<file path="src/rtl/ni_credit_tx_pkg.sv">
// rtl/ni_credit_tx_pkg.sv - shared defaults, channel ids and clog2 helper for the NI transmit stage
package ni_credit_tx_pkg;

    localparam int NI_DATA_W     = 32;
    localparam int NI_FIFO_DEPTH = 4;

    typedef enum int unsigned {
        NI_CH_ACT  = 0,
        NI_CH_READ = 1,
        NI_CH_FIN  = 2
    } ni_ch_e;

    function automatic int clog2(input int value);
        int result;
        result = 0;
        for (int i = 0; i < 31; i++) begin
            if ((1 << i) < value) begin
                result = i + 1;
            end
        end
        return result;
    endfunction

endpackage

</file>
<file path="src/rtl/ni_credit_tx_if.sv">
// rtl/ni_credit_tx_if.sv - source/router-side bundle of the NI transmit stage (master drives sources, slave is the stage)
interface ni_credit_tx_if
    import ni_credit_tx_pkg::*;
#(
    parameter int NUM_CH      = 3,
    parameter int DATA_W      = NI_DATA_W,
    parameter int CREDIT_INIT = 4
);

    localparam int CH_W  = clog2(NUM_CH);
    localparam int CNT_W = clog2(CREDIT_INIT + 1);

    logic [NUM_CH-1:0]        in_valid;
    logic [NUM_CH*DATA_W-1:0] in_data;
    logic [NUM_CH-1:0]        in_ready;
    logic                     out_data_valid;
    logic [DATA_W-1:0]        out_data;
    logic [CH_W-1:0]          out_ch;
    logic                     downstream_credit;
    logic                     router_rdy;
    logic [CNT_W-1:0]         credit_cnt;
    logic                     idle;
    logic                     credit_err;

    modport master (
        output in_valid, in_data, downstream_credit,
        input  in_ready, out_data_valid, out_data, out_ch, router_rdy, credit_cnt, idle, credit_err
    );

    modport slave (
        input  in_valid, in_data, downstream_credit,
        output in_ready, out_data_valid, out_data, out_ch, router_rdy, credit_cnt, idle, credit_err
    );

endinterface

</file>
<file path="src/rtl/ni_tx_fifo.sv">
// rtl/ni_tx_fifo.sv - per-channel synchronous FIFO with combinational head (push, pop, din, dout, full, empty)
module ni_tx_fifo
    import ni_credit_tx_pkg::*;
#(
    parameter int DATA_W     = NI_DATA_W,
    parameter int FIFO_DEPTH = NI_FIFO_DEPTH
) (
    input  logic              clk,
    input  logic              rst,
    input  logic              push,
    input  logic              pop,
    input  logic [DATA_W-1:0] din,
    output logic [DATA_W-1:0] dout,
    output logic              full,
    output logic              empty
);

    localparam int AW = clog2(FIFO_DEPTH);

    logic [DATA_W-1:0] mem [FIFO_DEPTH];
    logic [AW-1:0]     wr_ptr;
    logic [AW-1:0]     rd_ptr;
    logic [AW:0]       count;
    logic              do_push;
    logic              do_pop;

    assign full    = (count == (AW+1)'(FIFO_DEPTH));
    assign empty   = (count == '0);
    // Push is judged against the registered full flag, so a pop in the same cycle does not make room.
    assign do_push = push && !full;
    assign do_pop  = pop && !empty;
    assign dout    = mem[rd_ptr];

    always_ff @(posedge clk) begin
        if (rst) begin
            wr_ptr <= '0;
            rd_ptr <= '0;
            count  <= '0;
        end else begin
            if (do_push) begin
                wr_ptr <= wr_ptr + 1'b1;
            end
            if (do_pop) begin
                rd_ptr <= rd_ptr + 1'b1;
            end
            case ({do_push, do_pop})
                2'b10:   count <= count + 1'b1;
                2'b01:   count <= count - 1'b1;
                default: count <= count;
            endcase
        end
    end

    always_ff @(posedge clk) begin
        if (do_push) begin
            mem[wr_ptr] <= din;
        end
    end

endmodule

</file>
<file path="src/rtl/ni_credit_tx.sv">
// rtl/ni_credit_tx.sv - N-channel credit-based NI transmit stage (clk, rst, bus slave modport; option NI_TX_PRIORITY_EN)
module ni_credit_tx
    import ni_credit_tx_pkg::*;
#(
    parameter int NUM_CH      = 3,
    parameter int DATA_W      = NI_DATA_W,
    parameter int FIFO_DEPTH  = NI_FIFO_DEPTH,
    parameter int CREDIT_INIT = 4
) (
    input  logic          clk,
    input  logic          rst,
    ni_credit_tx_if.slave bus
);

    localparam int CH_W  = clog2(NUM_CH);
    localparam int CNT_W = clog2(CREDIT_INIT + 1);

    logic [NUM_CH-1:0] fifo_empty;
    logic [NUM_CH-1:0] fifo_full;
    logic [NUM_CH-1:0] pop;
    logic [DATA_W-1:0] head [NUM_CH];

    logic [NUM_CH-1:0] cand;
    logic              hi_hit;
    logic              lo_hit;
    logic [CH_W-1:0]   hi_ch;
    logic [CH_W-1:0]   lo_ch;
    logic              any_req;
    logic              grant;
    logic [CH_W-1:0]   grant_ch;
    logic              adv_ptr;

    logic [CH_W-1:0]   rr_ptr;
    logic [CNT_W-1:0]  credit_cnt;
    logic              out_valid_q;
    logic [DATA_W-1:0] out_data_q;
    logic [CH_W-1:0]   out_ch_q;
    logic              credit_err_q;

    for (genvar i = 0; i < NUM_CH; i++) begin : g_ch
        ni_tx_fifo #(
            .DATA_W     (DATA_W),
            .FIFO_DEPTH (FIFO_DEPTH)
        ) u_fifo (
            .clk   (clk),
            .rst   (rst),
            .push  (bus.in_valid[i]),
            .pop   (pop[i]),
            .din   (bus.in_data[i*DATA_W +: DATA_W]),
            .dout  (head[i]),
            .full  (fifo_full[i]),
            .empty (fifo_empty[i])
        );
    end

    // Round-robin: lowest eligible channel at or above the pointer, else lowest eligible overall (wrap).
    always_comb begin
        cand = ~fifo_empty;
`ifdef NI_TX_PRIORITY_EN
        cand[0] = 1'b0;
`endif
        hi_hit = 1'b0;
        lo_hit = 1'b0;
        hi_ch  = '0;
        lo_ch  = '0;
        for (int i = NUM_CH - 1; i >= 0; i--) begin
            if (cand[i]) begin
                lo_hit = 1'b1;
                lo_ch  = CH_W'(i);
            end
            if (cand[i] && (CH_W'(i) >= rr_ptr)) begin
                hi_hit = 1'b1;
                hi_ch  = CH_W'(i);
            end
        end
        grant_ch = hi_hit ? hi_ch : lo_ch;
        any_req  = hi_hit || lo_hit;
        adv_ptr  = 1'b1;
`ifdef NI_TX_PRIORITY_EN
        // Channel 0 pre-empts the rotation and leaves the pointer untouched.
        if (!fifo_empty[0]) begin
            grant_ch = '0;
            any_req  = 1'b1;
            adv_ptr  = 1'b0;
        end
`endif
        // Uses the registered count: a credit returning at zero enables a grant only next cycle.
        grant = any_req && (credit_cnt != '0);
    end

    always_comb begin
        pop = '0;
        for (int i = 0; i < NUM_CH; i++) begin
            pop[i] = grant && (grant_ch == CH_W'(i));
        end
    end

    always_ff @(posedge clk) begin
        if (rst) begin
            rr_ptr       <= '0;
            out_valid_q  <= 1'b0;
            out_data_q   <= '0;
            out_ch_q     <= '0;
            credit_cnt   <= CNT_W'(CREDIT_INIT);
            credit_err_q <= 1'b0;
        end else begin
            out_valid_q <= grant;
            if (grant) begin
                out_data_q <= head[grant_ch];
                out_ch_q   <= grant_ch;
                if (adv_ptr) begin
                    rr_ptr <= (grant_ch == CH_W'(NUM_CH - 1)) ? '0 : grant_ch + 1'b1;
                end
            end
            case ({grant, bus.downstream_credit})
                2'b10: credit_cnt <= credit_cnt - 1'b1;
                2'b01: begin
                    // Excess credit saturates the counter and latches an error until reset.
                    if (credit_cnt == CNT_W'(CREDIT_INIT)) begin
                        credit_err_q <= 1'b1;
                    end else begin
                        credit_cnt <= credit_cnt + 1'b1;
                    end
                end
                default: credit_cnt <= credit_cnt;
            endcase
        end
    end

    assign bus.in_ready       = ~fifo_full;
    assign bus.out_data_valid = out_valid_q;
    assign bus.out_data       = out_data_q;
    assign bus.out_ch         = out_ch_q;
    assign bus.router_rdy     = (credit_cnt != '0);
    assign bus.credit_cnt     = credit_cnt;
    assign bus.credit_err     = credit_err_q;
    assign bus.idle           = (&fifo_empty) && !out_valid_q && (credit_cnt == CNT_W'(CREDIT_INIT));

endmodule

</file>
<file path="src/flat_wrapper.sv">
// flat-port wrapper written by rule: the top's interface ports become plain ports
module ni_credit_tx_flat import ni_credit_tx_pkg::*;
#(
    parameter int NUM_CH      = 3,
    parameter int DATA_W      = NI_DATA_W,
    parameter int FIFO_DEPTH  = NI_FIFO_DEPTH,
    parameter int CREDIT_INIT = 4
)
  (clk, rst, bus_in_valid, bus_in_data, bus_downstream_credit, bus_in_ready, bus_out_data_valid, bus_out_data, bus_out_ch, bus_router_rdy, bus_credit_cnt, bus_idle, bus_credit_err);
  ni_credit_tx_if #(.NUM_CH(NUM_CH), .DATA_W(DATA_W), .CREDIT_INIT(CREDIT_INIT)) bus_i ();
  input  logic clk;
  input  logic rst;
  input wire logic [$bits(bus_i.in_valid)-1:0] bus_in_valid;
  input wire logic [$bits(bus_i.in_data)-1:0] bus_in_data;
  input wire logic [$bits(bus_i.downstream_credit)-1:0] bus_downstream_credit;
  output wire logic [$bits(bus_i.in_ready)-1:0] bus_in_ready;
  output wire logic [$bits(bus_i.out_data_valid)-1:0] bus_out_data_valid;
  output wire logic [$bits(bus_i.out_data)-1:0] bus_out_data;
  output wire logic [$bits(bus_i.out_ch)-1:0] bus_out_ch;
  output wire logic [$bits(bus_i.router_rdy)-1:0] bus_router_rdy;
  output wire logic [$bits(bus_i.credit_cnt)-1:0] bus_credit_cnt;
  output wire logic [$bits(bus_i.idle)-1:0] bus_idle;
  output wire logic [$bits(bus_i.credit_err)-1:0] bus_credit_err;
  assign bus_i.in_valid = bus_in_valid;
  assign bus_i.in_data = bus_in_data;
  assign bus_i.downstream_credit = bus_downstream_credit;
  assign bus_in_ready = bus_i.in_ready;
  assign bus_out_data_valid = bus_i.out_data_valid;
  assign bus_out_data = bus_i.out_data;
  assign bus_out_ch = bus_i.out_ch;
  assign bus_router_rdy = bus_i.router_rdy;
  assign bus_credit_cnt = bus_i.credit_cnt;
  assign bus_idle = bus_i.idle;
  assign bus_credit_err = bus_i.credit_err;
  ni_credit_tx #(.NUM_CH(NUM_CH), .DATA_W(DATA_W), .FIFO_DEPTH(FIFO_DEPTH), .CREDIT_INIT(CREDIT_INIT)) u_core (.clk(clk), .rst(rst), .bus(bus_i));
endmodule
</file>
<file path="config.mk">
export PLATFORM = asap7
export DESIGN_NAME = ni_credit_tx_flat
export DESIGN_NICKNAME = d
export VERILOG_FILES = /design/src/rtl/ni_credit_tx_pkg.sv /design/src/rtl/ni_credit_tx_if.sv /design/src/rtl/ni_tx_fifo.sv /design/src/rtl/ni_credit_tx.sv /design/src/flat_wrapper.sv
export SDC_FILE = /design/constraint.sdc
export NUM_CORES = 1
export LEC_CHECK = 0
export BUFFER_PORTS_ARGS = -buffer_cell BUFx2_ASAP7_75t_R
export CAP_MARGIN = 40
export CORE_UTILIZATION = 30
export CORNER = TC
export DETAILED_ROUTE_END_ITERATION = 12
export GPL_ROUTABILITY_DRIVEN = 0
export PLACE_DENSITY = 0.55
export SYNTH_ARGS = -nofsm -noshare
export SYNTH_HDL_FRONTEND = slang
export SYNTH_SLANG_ARGS = --single-unit
</file>
<file path="constraint.sdc">
# times in ps, capacitances in fF
create_clock -name clk -period 370 [get_ports clk]
set_input_delay 111 -clock clk [delete_from_list [all_inputs] [get_ports clk]]
set_output_delay 111 -clock clk [all_outputs]
set_load 1 [all_outputs]
</file>
<file path="asap7_excerpts/config.mk">
# Some lines of asap7/config.mk
# A value set with ?= is a default, which the design's own settings replace.
export DONT_USE_CELLS          = *x1p*_ASAP7* *xp*_ASAP7*
export DONT_USE_CELLS          += SDF* ICG*
export IO_PLACER_H             ?= M4
export IO_PLACER_V             ?= M5
export MIN_ROUTING_LAYER       ?= M2
export MIN_CLK_ROUTING_LAYER   ?= M4
export MAX_ROUTING_LAYER       ?= M7
</file>
<file path="asap7_excerpts/tech.lef">
# Some lines of asap7/lef/asap7_tech_1x_201209.lef
LAYER M1
  TYPE ROUTING ;
  DIRECTION VERTICAL ;
  PITCH 0.036 ;
  WIDTH 0.018 ;
END M1
LAYER M2
  TYPE ROUTING ;
  DIRECTION HORIZONTAL ;
  WIDTH 0.018 ;
  PITCH 0.045 0.036 ;
END M2
LAYER M3
  TYPE ROUTING ;
  DIRECTION VERTICAL ;
  PITCH 0.036 ;
  WIDTH 0.018 ;
END M3
LAYER M4
  TYPE ROUTING ;
  DIRECTION HORIZONTAL ;
  PITCH 0.048 ;
  WIDTH 0.024 ;
END M4
LAYER M5
  TYPE ROUTING ;
  DIRECTION VERTICAL ;
  PITCH 0.048 ;
  WIDTH 0.024 ;
END M5
LAYER M6
  TYPE ROUTING ;
  DIRECTION HORIZONTAL ;
  PITCH 0.064 ;
  WIDTH 0.032 ;
END M6
LAYER M7
  TYPE ROUTING ;
  DIRECTION VERTICAL ;
  PITCH 0.064 ;
  WIDTH 0.032 ;
  TYPE ROUTING ;
  DIRECTION VERTICAL ;
END M7
# Some lines of asap7/lef/asap7sc7p5t_28_R_1x_220121a.lef
SITE asap7sc7p5t
  CLASS CORE ;
  SIZE 0.054 BY 0.270 ;
END asap7sc7p5t
</file>
<file path="asap7_excerpts/setRC.tcl">
# Some lines of asap7/setRC.tcl
# Resistance in kohm and capacitance in fF, per um of wire. Final timing uses extracted values instead.
set_layer_rc -layer M2 -resistance 4.62311E-02 -capacitance 1.84542E-01
set_layer_rc -layer M3 -resistance 3.63251E-02 -capacitance 1.53955E-01
set_layer_rc -layer M4 -resistance 2.03083E-02 -capacitance 1.89434E-01
set_layer_rc -layer M5 -resistance 1.93005E-02 -capacitance 1.71593E-01
set_layer_rc -layer M6 -resistance 1.18619E-02 -capacitance 1.76146E-01
set_layer_rc -layer M7 -resistance 1.25311E-02 -capacitance 1.47030E-01
set_wire_rc -signal -resistance 3.23151E-02 -capacitance 1.73323E-01
set_wire_rc -clock -resistance 5.13971E-02 -capacitance 1.44549E-01
</file>
<file path="asap7_excerpts/cells.lib">
/* Parts of the Liberty data used for synthesis and timing (excerpt, values as in the source). It
   holds, for a selection of cell families, the type with the most total area after synthesis. Some
   cells of the worst setup path after layout are included. Delay tables are given for some arcs of
   that path. All files have the units and conditions of the first. Other cells, attributes and
   tables are omitted. */
/* asap7/lib/NLDM/asap7sc7p5t_AO_RVT_TT_nldm_211120.lib.gz */
library (asap7sc7p5t_AO_RVT_TT_nldm_211120) {
  delay_model : table_lookup;
  capacitive_load_unit (1,ff);
  leakage_power_unit : "1pW";
  time_unit : "1ps";
  voltage_unit : "1V";
  nom_temperature : 25;
  nom_voltage : 0.7;
  operating_conditions (PVT_0P7V_25C) {
    process : 1;
    temperature : 25;
    voltage : 0.7;
  }
  cell (AO21x1_ASAP7_75t_R) {
    area : 0.08748;
    leakage_power () {
      value : 121.333;
    }
    pin (Y) {
      direction : output;
      function : "(A1 * A2) + (B)";
    }
    pin (A1) {
      direction : input;
      capacitance : 0.556025;
      rise_capacitance : 0.556025;
      fall_capacitance : 0.547479;
    }
    pin (A2) {
      direction : input;
      capacitance : 0.57002;
      rise_capacitance : 0.57002;
      fall_capacitance : 0.56961;
    }
    pin (B) {
      direction : input;
      capacitance : 0.570737;
      rise_capacitance : 0.56451;
      fall_capacitance : 0.570737;
    }
  }
}
/* asap7/lib/NLDM/asap7sc7p5t_OA_RVT_TT_nldm_211120.lib.gz */
library (asap7sc7p5t_OA_RVT_TT_nldm_211120) {
  cell (OA211x2_ASAP7_75t_R) {
    area : 0.11664;
    leakage_power () {
      value : 158.446;
    }
    pin (Y) {
      direction : output;
      function : "(A1 * B * C) + (A2 * B * C)";
    }
    pin (A1) {
      direction : input;
      capacitance : 0.488092;
      rise_capacitance : 0.483123;
      fall_capacitance : 0.488092;
    }
    pin (A2) {
      direction : input;
      capacitance : 0.516908;
      rise_capacitance : 0.516651;
      fall_capacitance : 0.516908;
    }
    pin (B) {
      direction : input;
      capacitance : 0.393812;
      rise_capacitance : 0.393812;
      fall_capacitance : 0.387549;
    }
    pin (C) {
      direction : input;
      capacitance : 0.404454;
      rise_capacitance : 0.404454;
      fall_capacitance : 0.395856;
    }
  }
}
/* asap7/lib/NLDM/asap7sc7p5t_SEQ_RVT_TT_nldm_220123.lib */
library (asap7sc7p5t_SEQ_RVT_TT_nldm_220123) {
  lu_table_template (delay_template_7x7) {
    variable_1 : input_net_transition;
    variable_2 : total_output_net_capacitance;
  }
  cell (DFFHQNx1_ASAP7_75t_R) {
    area : 0.2916;
    leakage_power () {
      value : 229.737;
    }
    pin (QN) {
      direction : output;
      function : "IQN";
    }
    pin (CLK) {
      direction : input;
      capacitance : 0.474736;
      rise_capacitance : 0.474467;
      fall_capacitance : 0.474736;
    }
    pin (D) {
      direction : input;
      capacitance : 0.558822;
      rise_capacitance : 0.558822;
      fall_capacitance : 0.555706;
    }
    ff (IQN,IQNN) {
      clocked_on : "CLK";
      next_state : "!D";
    }
  }
  cell (DFFHQNx2_ASAP7_75t_R) {
    area : 0.30618;
    pin (QN) {
      direction : output;
      function : "IQN";
      timing () {
        related_pin : "CLK";
        timing_sense : non_unate;
        timing_type : rising_edge;
        cell_fall (delay_template_7x7) {
          index_1 ("5, 10, 20, 40, 80, 160, 320");
          index_2 ("1.44, 2.88, 5.76, 11.52, 23.04, 46.08, 92.16");
          values ( \
            "56.9558, 62.9899, 72.3888, 86.116, 108.148, 147.468, 223.07", \
            "58.7106, 64.7409, 74.138, 87.8668, 109.908, 149.25, 224.819", \
            "62.0202, 68.0518, 77.445, 91.1746, 113.219, 152.559, 228.128", \
            "67.6857, 73.7106, 83.1076, 96.8401, 118.874, 158.205, 233.794", \
            "75.4957, 81.5261, 90.9239, 104.661, 126.75, 166.058, 241.624", \
            "85.8979, 91.923, 101.313, 115.049, 137.086, 176.45, 252.002", \
            "99.8237, 105.834, 115.222, 128.96, 151.034, 190.395, 266.077" \
          );
        }
      }
    }
    pin (CLK) {
      direction : input;
      capacitance : 0.474859;
      rise_capacitance : 0.474859;
      fall_capacitance : 0.474516;
    }
    pin (D) {
      direction : input;
      capacitance : 0.559029;
      rise_capacitance : 0.559029;
      fall_capacitance : 0.555874;
    }
    ff (IQN,IQNN) {
      clocked_on : "CLK";
      next_state : "!D";
    }
  }
}
/* asap7/lib/NLDM/asap7sc7p5t_SIMPLE_RVT_TT_nldm_211120.lib.gz */
library (asap7sc7p5t_SIMPLE_RVT_TT_nldm_211120) {
  lu_table_template (delay_template_7x7_x1) {
    variable_1 : input_net_transition;
    variable_2 : total_output_net_capacitance;
  }
  cell (NAND2x1_ASAP7_75t_R) {
    area : 0.08748;
    leakage_power () {
      value : 91.2355;
    }
    pin (Y) {
      direction : output;
      function : "(!A) + (!B)";
    }
    pin (A) {
      direction : input;
      capacitance : 0.990183;
      rise_capacitance : 0.990183;
      fall_capacitance : 0.953971;
    }
    pin (B) {
      direction : input;
      capacitance : 0.990331;
      rise_capacitance : 0.988843;
      fall_capacitance : 0.990331;
    }
  }
  cell (NAND2x2_ASAP7_75t_R) {
    area : 0.1458;
    pin (Y) {
      direction : output;
      function : "(!A) + (!B)";
      timing () {
        related_pin : "A";
        timing_sense : negative_unate;
        timing_type : combinational;
        cell_rise (delay_template_7x7_x1) {
          index_1 ("5, 10, 20, 40, 80, 160, 320");
          index_2 ("1.44, 2.88, 5.76, 11.52, 23.04, 46.08, 92.16");
          values ( \
            "10.308, 13.3441, 19.0595, 30.568, 53.4593, 99.1586, 190.513", \
            "12.0015, 14.9962, 20.89, 32.3737, 55.2773, 100.898, 192.259", \
            "15.6461, 18.69, 24.5359, 36.0475, 58.9927, 104.532, 195.885", \
            "21.1904, 25.2834, 32.0861, 43.7188, 66.3631, 112.205, 203.298", \
            "28.903, 34.6813, 43.8463, 58.3173, 81.7271, 126.992, 217.873", \
            "40.2223, 47.9293, 60.3941, 80.5302, 110.895, 157.637, 248.58", \
            "56.9282, 67.1518, 84.3181, 111.403, 153.341, 214.891, 310.729" \
          );
        }
      }
    }
    pin (A) {
      direction : input;
      capacitance : 1.92205;
      rise_capacitance : 1.92205;
      fall_capacitance : 1.84754;
    }
    pin (B) {
      direction : input;
      capacitance : 2.03952;
      rise_capacitance : 2.03814;
      fall_capacitance : 2.03952;
    }
  }
  cell (NOR2x1_ASAP7_75t_R) {
    area : 0.08748;
    leakage_power () {
      value : 82.0628;
    }
    pin (Y) {
      direction : output;
      function : "(!A * !B)";
      timing () {
        related_pin : "B";
        timing_sense : negative_unate;
        timing_type : combinational;
        cell_fall (delay_template_7x7_x1) {
          index_1 ("5, 10, 20, 40, 80, 160, 320");
          index_2 ("0.72, 1.44, 2.88, 5.76, 11.52, 23.04, 46.08");
          values ( \
            "7.43746, 9.9339, 14.7059, 24.0768, 42.7838, 80.1094, 154.764", \
            "9.06089, 11.5417, 16.4448, 25.7787, 44.5342, 81.8424, 156.466", \
            "11.6821, 14.8341, 19.867, 29.299, 48.0189, 85.2409, 159.968", \
            "15.2783, 19.5744, 26.2043, 36.3938, 55.0684, 92.5107, 166.811", \
            "20.1884, 25.9605, 35.1044, 48.7026, 69.7167, 107.044, 181.205", \
            "26.9752, 34.8514, 47.2917, 66.0905, 94.0984, 135.964, 210.14", \
            "36.3657, 47.0843, 63.6853, 89.4632, 127.108, 184.665, 268.804" \
          );
        }
      }
    }
    pin (A) {
      direction : input;
      capacitance : 1.00136;
      rise_capacitance : 0.963743;
      fall_capacitance : 1.00136;
    }
    pin (B) {
      direction : input;
      capacitance : 1.01718;
      rise_capacitance : 1.01718;
      fall_capacitance : 1.01471;
    }
  }
}
</file>
### Cells and area after synthesis, for the excerpt's cell types

Cells by type:

| library cell | count | total area (um^2) |
|---|---|---|
| DFFHQNx1 | 451 | 131.512 |
| AO21x1 | 475 | 41.553 |
| NOR2x1 | 400 | 34.992 |
| OA211x2 | 168 | 19.596 |
| NAND2x1 | 159 | 13.909 |
| types not in the excerpt (31) | 749 | 60.536 |
| all cells | 2,402 | 302.098 |

### Cell delays on the worst setup path of the routed design

With extracted wires. A load is pins plus wire; the timer also models wire resistance, so a delay can differ from the table's value at that load.

| launch | value |
|---|---|
| path type | flip-flop to output port |
| clock arrival at the launching flip-flop | 96.0 ps |

Arc by arc:

| library cell | pins | edges | wire delay to the input (ps) | input slew (ps) | fanout | output load (fF) | cell delay (ps) |
|---|---|---|---|---|---|---|---|
| DFFHQNx2 | CLK->QN | rise->fall | 0.0 | 17.5 | 2 | 3.09 | 67.8 |
| NAND2x2 | A->Y | fall->rise | 0.4 | 31.3 | 2 | 2.02 | 20.2 |
| NOR2x1 | B->Y | rise->fall | 0.2 | 20.5 | 2 | 2.30 | 17.8 |
| AND5x2 | E->Y | fall->fall | 0.3 | 24.3 | 1 | 1.06 | 34.7 |
| BUFx3 | A->Y | fall->fall | 0.1 | 9.8 | 1 | 1.34 | 18.1 |

| at the end point | value |
|---|---|
| data arrival time | 255.8 ps |
| required time | 259.0 ps |
| path slack | 3.2 ps |

==> flow_summary.toml <==
[outcome]
status = "completed"

[synth]
postSynthAreaPerCell_um2 = 0.126
synthCells = 2402
syn_area_um2 = 302
ys_types = 36
ys_ff_latch = 451
yosysSeqAreaShare = 0.435
ys_warn_count = 1
syn_nets = 2504

[pwr]
leakagePower_uw = 0.266
p_total_uw = 7640
pwr_density_cell_nw_per_um2 = 23500
peakVddDrop_mv = 6.90

[cells_and_area]
fillerInstances = 4545
nNetsFinal = 2555
area_delta_synth_final_pct = 7.65
num_antenna_cells = 0
seq_area_um2 = 132
design_area_um2 = 325
multi_input_area_um2 = 144
layout-drive-gt1-share = 0.234
finalNonFillerCells = 2764

[die]
ioPinCount = 146
core_um2 = 1000
fp.dieW_um = 33.7
num_rows = 117
start_util = 0.302
dieArea_um2 = 1140
die_h_um = 33.7

[detailed_routing]
post-route-drc-count = 0
vias = 20392
ant_nets = 0
drtPass1Iterations = 4
wl_mm = 7.14
via_per_inst = 7.38
wire_per_inst_um = 2.58
drt_iter0_drc = 505

[sta]
slew_viol_final = 0
final-setup-viol-count = 0
fmax_mhz = 2730
fin_skew_ps = 10.9
worst_pin_slew_ps = 164
tns_ps = 0
fin_ws_ps = 3.19
post-route-period-util = 0.991
finalHoldViolations = 0
maxSlewHeadroom = 0.488
rsz0062_at_grt = "true"
min_period_ps = 367

[setup_path]
rr_worst_depth = 8
endpoint_kind = "output port"
start_kind = "register"
r2r_start = "u_core.g_ch[2].u_fifo.count[1]"
r2r_setup_slack_ps = 39
worstPathMaxFanout = 2
r2r_end = "u_core.g_ch[2].u_fifo.mem[3][29]"
cp_data_arrival_time_ps = 256
worst_ep_required_time_ps = 259
critical_path_class = "reg -> out"

[clock_tree]
clkTransAtPathRegs_ps = 18
numCtsBuffers = 25
root_buffer = "BUFx8"
clkSinkCount = 451
ctsHoldBuffers = 0
cts_max_level = 1
cts.path.max_buffers = 3
clk_latency_ps = 98
cts_tree = "done"

[grt]
grt_first_pass_wirelength_mm = 10.5
grt_start_max_net_pins = 81
gr-usage-all-layers = 0.0727
grt_overflow = 0
grt_pass1_vias = 17980

[placed_design]
portBuffers = 145
hpwl_mm = 4.90
post-place-ws_ps = 45.9
placed_area_um2 = 312
post-place-cells = 2694

[worst_hold_path]
hold_path_class = "in -> reg"
worstHoldStart = "bus_in_data[27]"
worstHoldEndpoint = "u_core.g_ch[0].u_fifo.mem[0][27]"
hold_depth = 2

[job]
maxCapViolCount = 0
## through the flow
stage | util | hold WS (ps)
6_report | 0.325 | 37.7
5_1_grt | 0.325 | 31.8
4_1_cts | 0.324 | 29.9
3_5_place_dp | 0.311 | 65.0
3_3_place_gp | 0.311 | 65.0
2_1_floorplan | - | 63.6
## layout by cell type, fill, tap and decap left out, drive strengths merged, types with 33 or more instances in the layout
cell type / Yosys / final
AO21: 475 / 475
AND4: 33 / 33
BUF: 195 / 261
DFFHQN: 451 / 451
OA21: 68 / 68
OR4: 35 / 35
OA211: 168 / 168
INV: 252 / 255
NAND2: 159 / 159
AO22: 35 / 35
NOR2: 400 / 400
## state kept, by name (all words and copies together), names as in the netlist, named ones only
name and cells:
u_core.g_ch.u_fifo.wr_ptr 6, u_core.g_ch.u_fifo.mem 384, u_core.bus.credit_err 1, u_core.bus.credit_cnt 3, u_core.bus.out_data_valid 1, u_core.rr_ptr 1, u_core.g_ch.u_fifo.rd_ptr 6, u_core.g_ch.u_fifo.count 9
u_core.bus.out_ch 2, u_core.bus.out_data 32
## per-layer routing
| metal | routed length (um) | track usage |
|---|---|---|
| M5 | 328 | 0.0218 |
| M6 | 0 | 0 |
| M3 | 3220 | 0.137 |
| M4 | 591 | 0.0169 |
| M2 | 3000 | 0.180 |
| M7 | 0 | 0 |
## power by group
part | switching [uW] | internal, uW
clock | 505 | 570
sequential | 468 | 2670
combinational | 1640 | 1780
total | 2610 | 5020
## cell families after synthesis
| kind of cell | synth area share |
|---|---|
| AND/OR/NAND/NOR | 0.207 |
| XOR/XNOR | 0.00637 |
| AO/OA/AOI/OAI | 0.262 |
| buffers and inverters | 0.0888 |
| flip-flops | 0.435 |
## synthesized netlist by cell type, drive strengths merged
cell    number  area, um^2
AOI211       2       0.350
AO31         1       0.233
OA21        68        6.94
OA33         2       0.292
AOI21        5       0.583
DFFHQN     451         132
XNOR2       10        1.60
NAND2      159        13.9
AOI221       3       0.612
AO32        22        2.57
OR2          7       0.612
AND5         1       0.117
INV        252        11.1
BUF        195        15.7
AND3        22        1.94
OR3         13        1.14
AO211        1       0.233
AO21       475        41.6
XOR2         2       0.321
NAND3        5       0.933
AND2        22        1.98
AO33         4       0.583
OA211      168        19.6
NOR2       400        35.0
OA31         1       0.219
OR4         35        3.57
OAI21        8       0.933
AND4        33        3.37
AO22        35        4.59
## critical path, stage by stage (launching register included)
cell,delay [ps]
DFFHQNx2,68
NAND2x2,20
NOR2x1,18
AND5x2,35
BUFx3,18
## worst max path at each step
stage	startpoint	end	slack, ps	cells after the start
floorplan	u_core.g_ch[2].u_fifo.count[0]	u_core.g_ch[2].u_fifo.mem[0][11]	85	7
global placement	bus_in_valid[0]	u_core.g_ch[0].u_fifo.mem[0][24]	48	5
detailed placement	bus_in_valid[0]	u_core.g_ch[0].u_fifo.mem[0][17]	46	5
CTS	u_core.bus.credit_cnt[2]	bus_idle	-7	3
global route	u_core.bus.credit_cnt[1]	bus_idle	-6	4
finish	u_core.bus.credit_cnt[1]	bus_idle	3	4
## layout make-up
type / count / share of cell area
Clock buffer: 42 / 0.0312
Clock inverter: 3 / 0.000897
Inverter: 252 / 0.0341
Multi-Input combinational cell: 1504 / 0.444
Sequential cell: 451 / 0.405
Tap cell: 293 / 0.0263
Timing Repair Buffer: 219 / 0.0582
## timing repair
action | 4_1_cts | 5_1_grt
setup endpoints to repair | 4 | 4
resized for setup | 19 | 6
setup buffers | 17 | 8
gates cloned | 0 | 0
pin swaps | 0 | 5
Power figures use the tool's default switching activity.
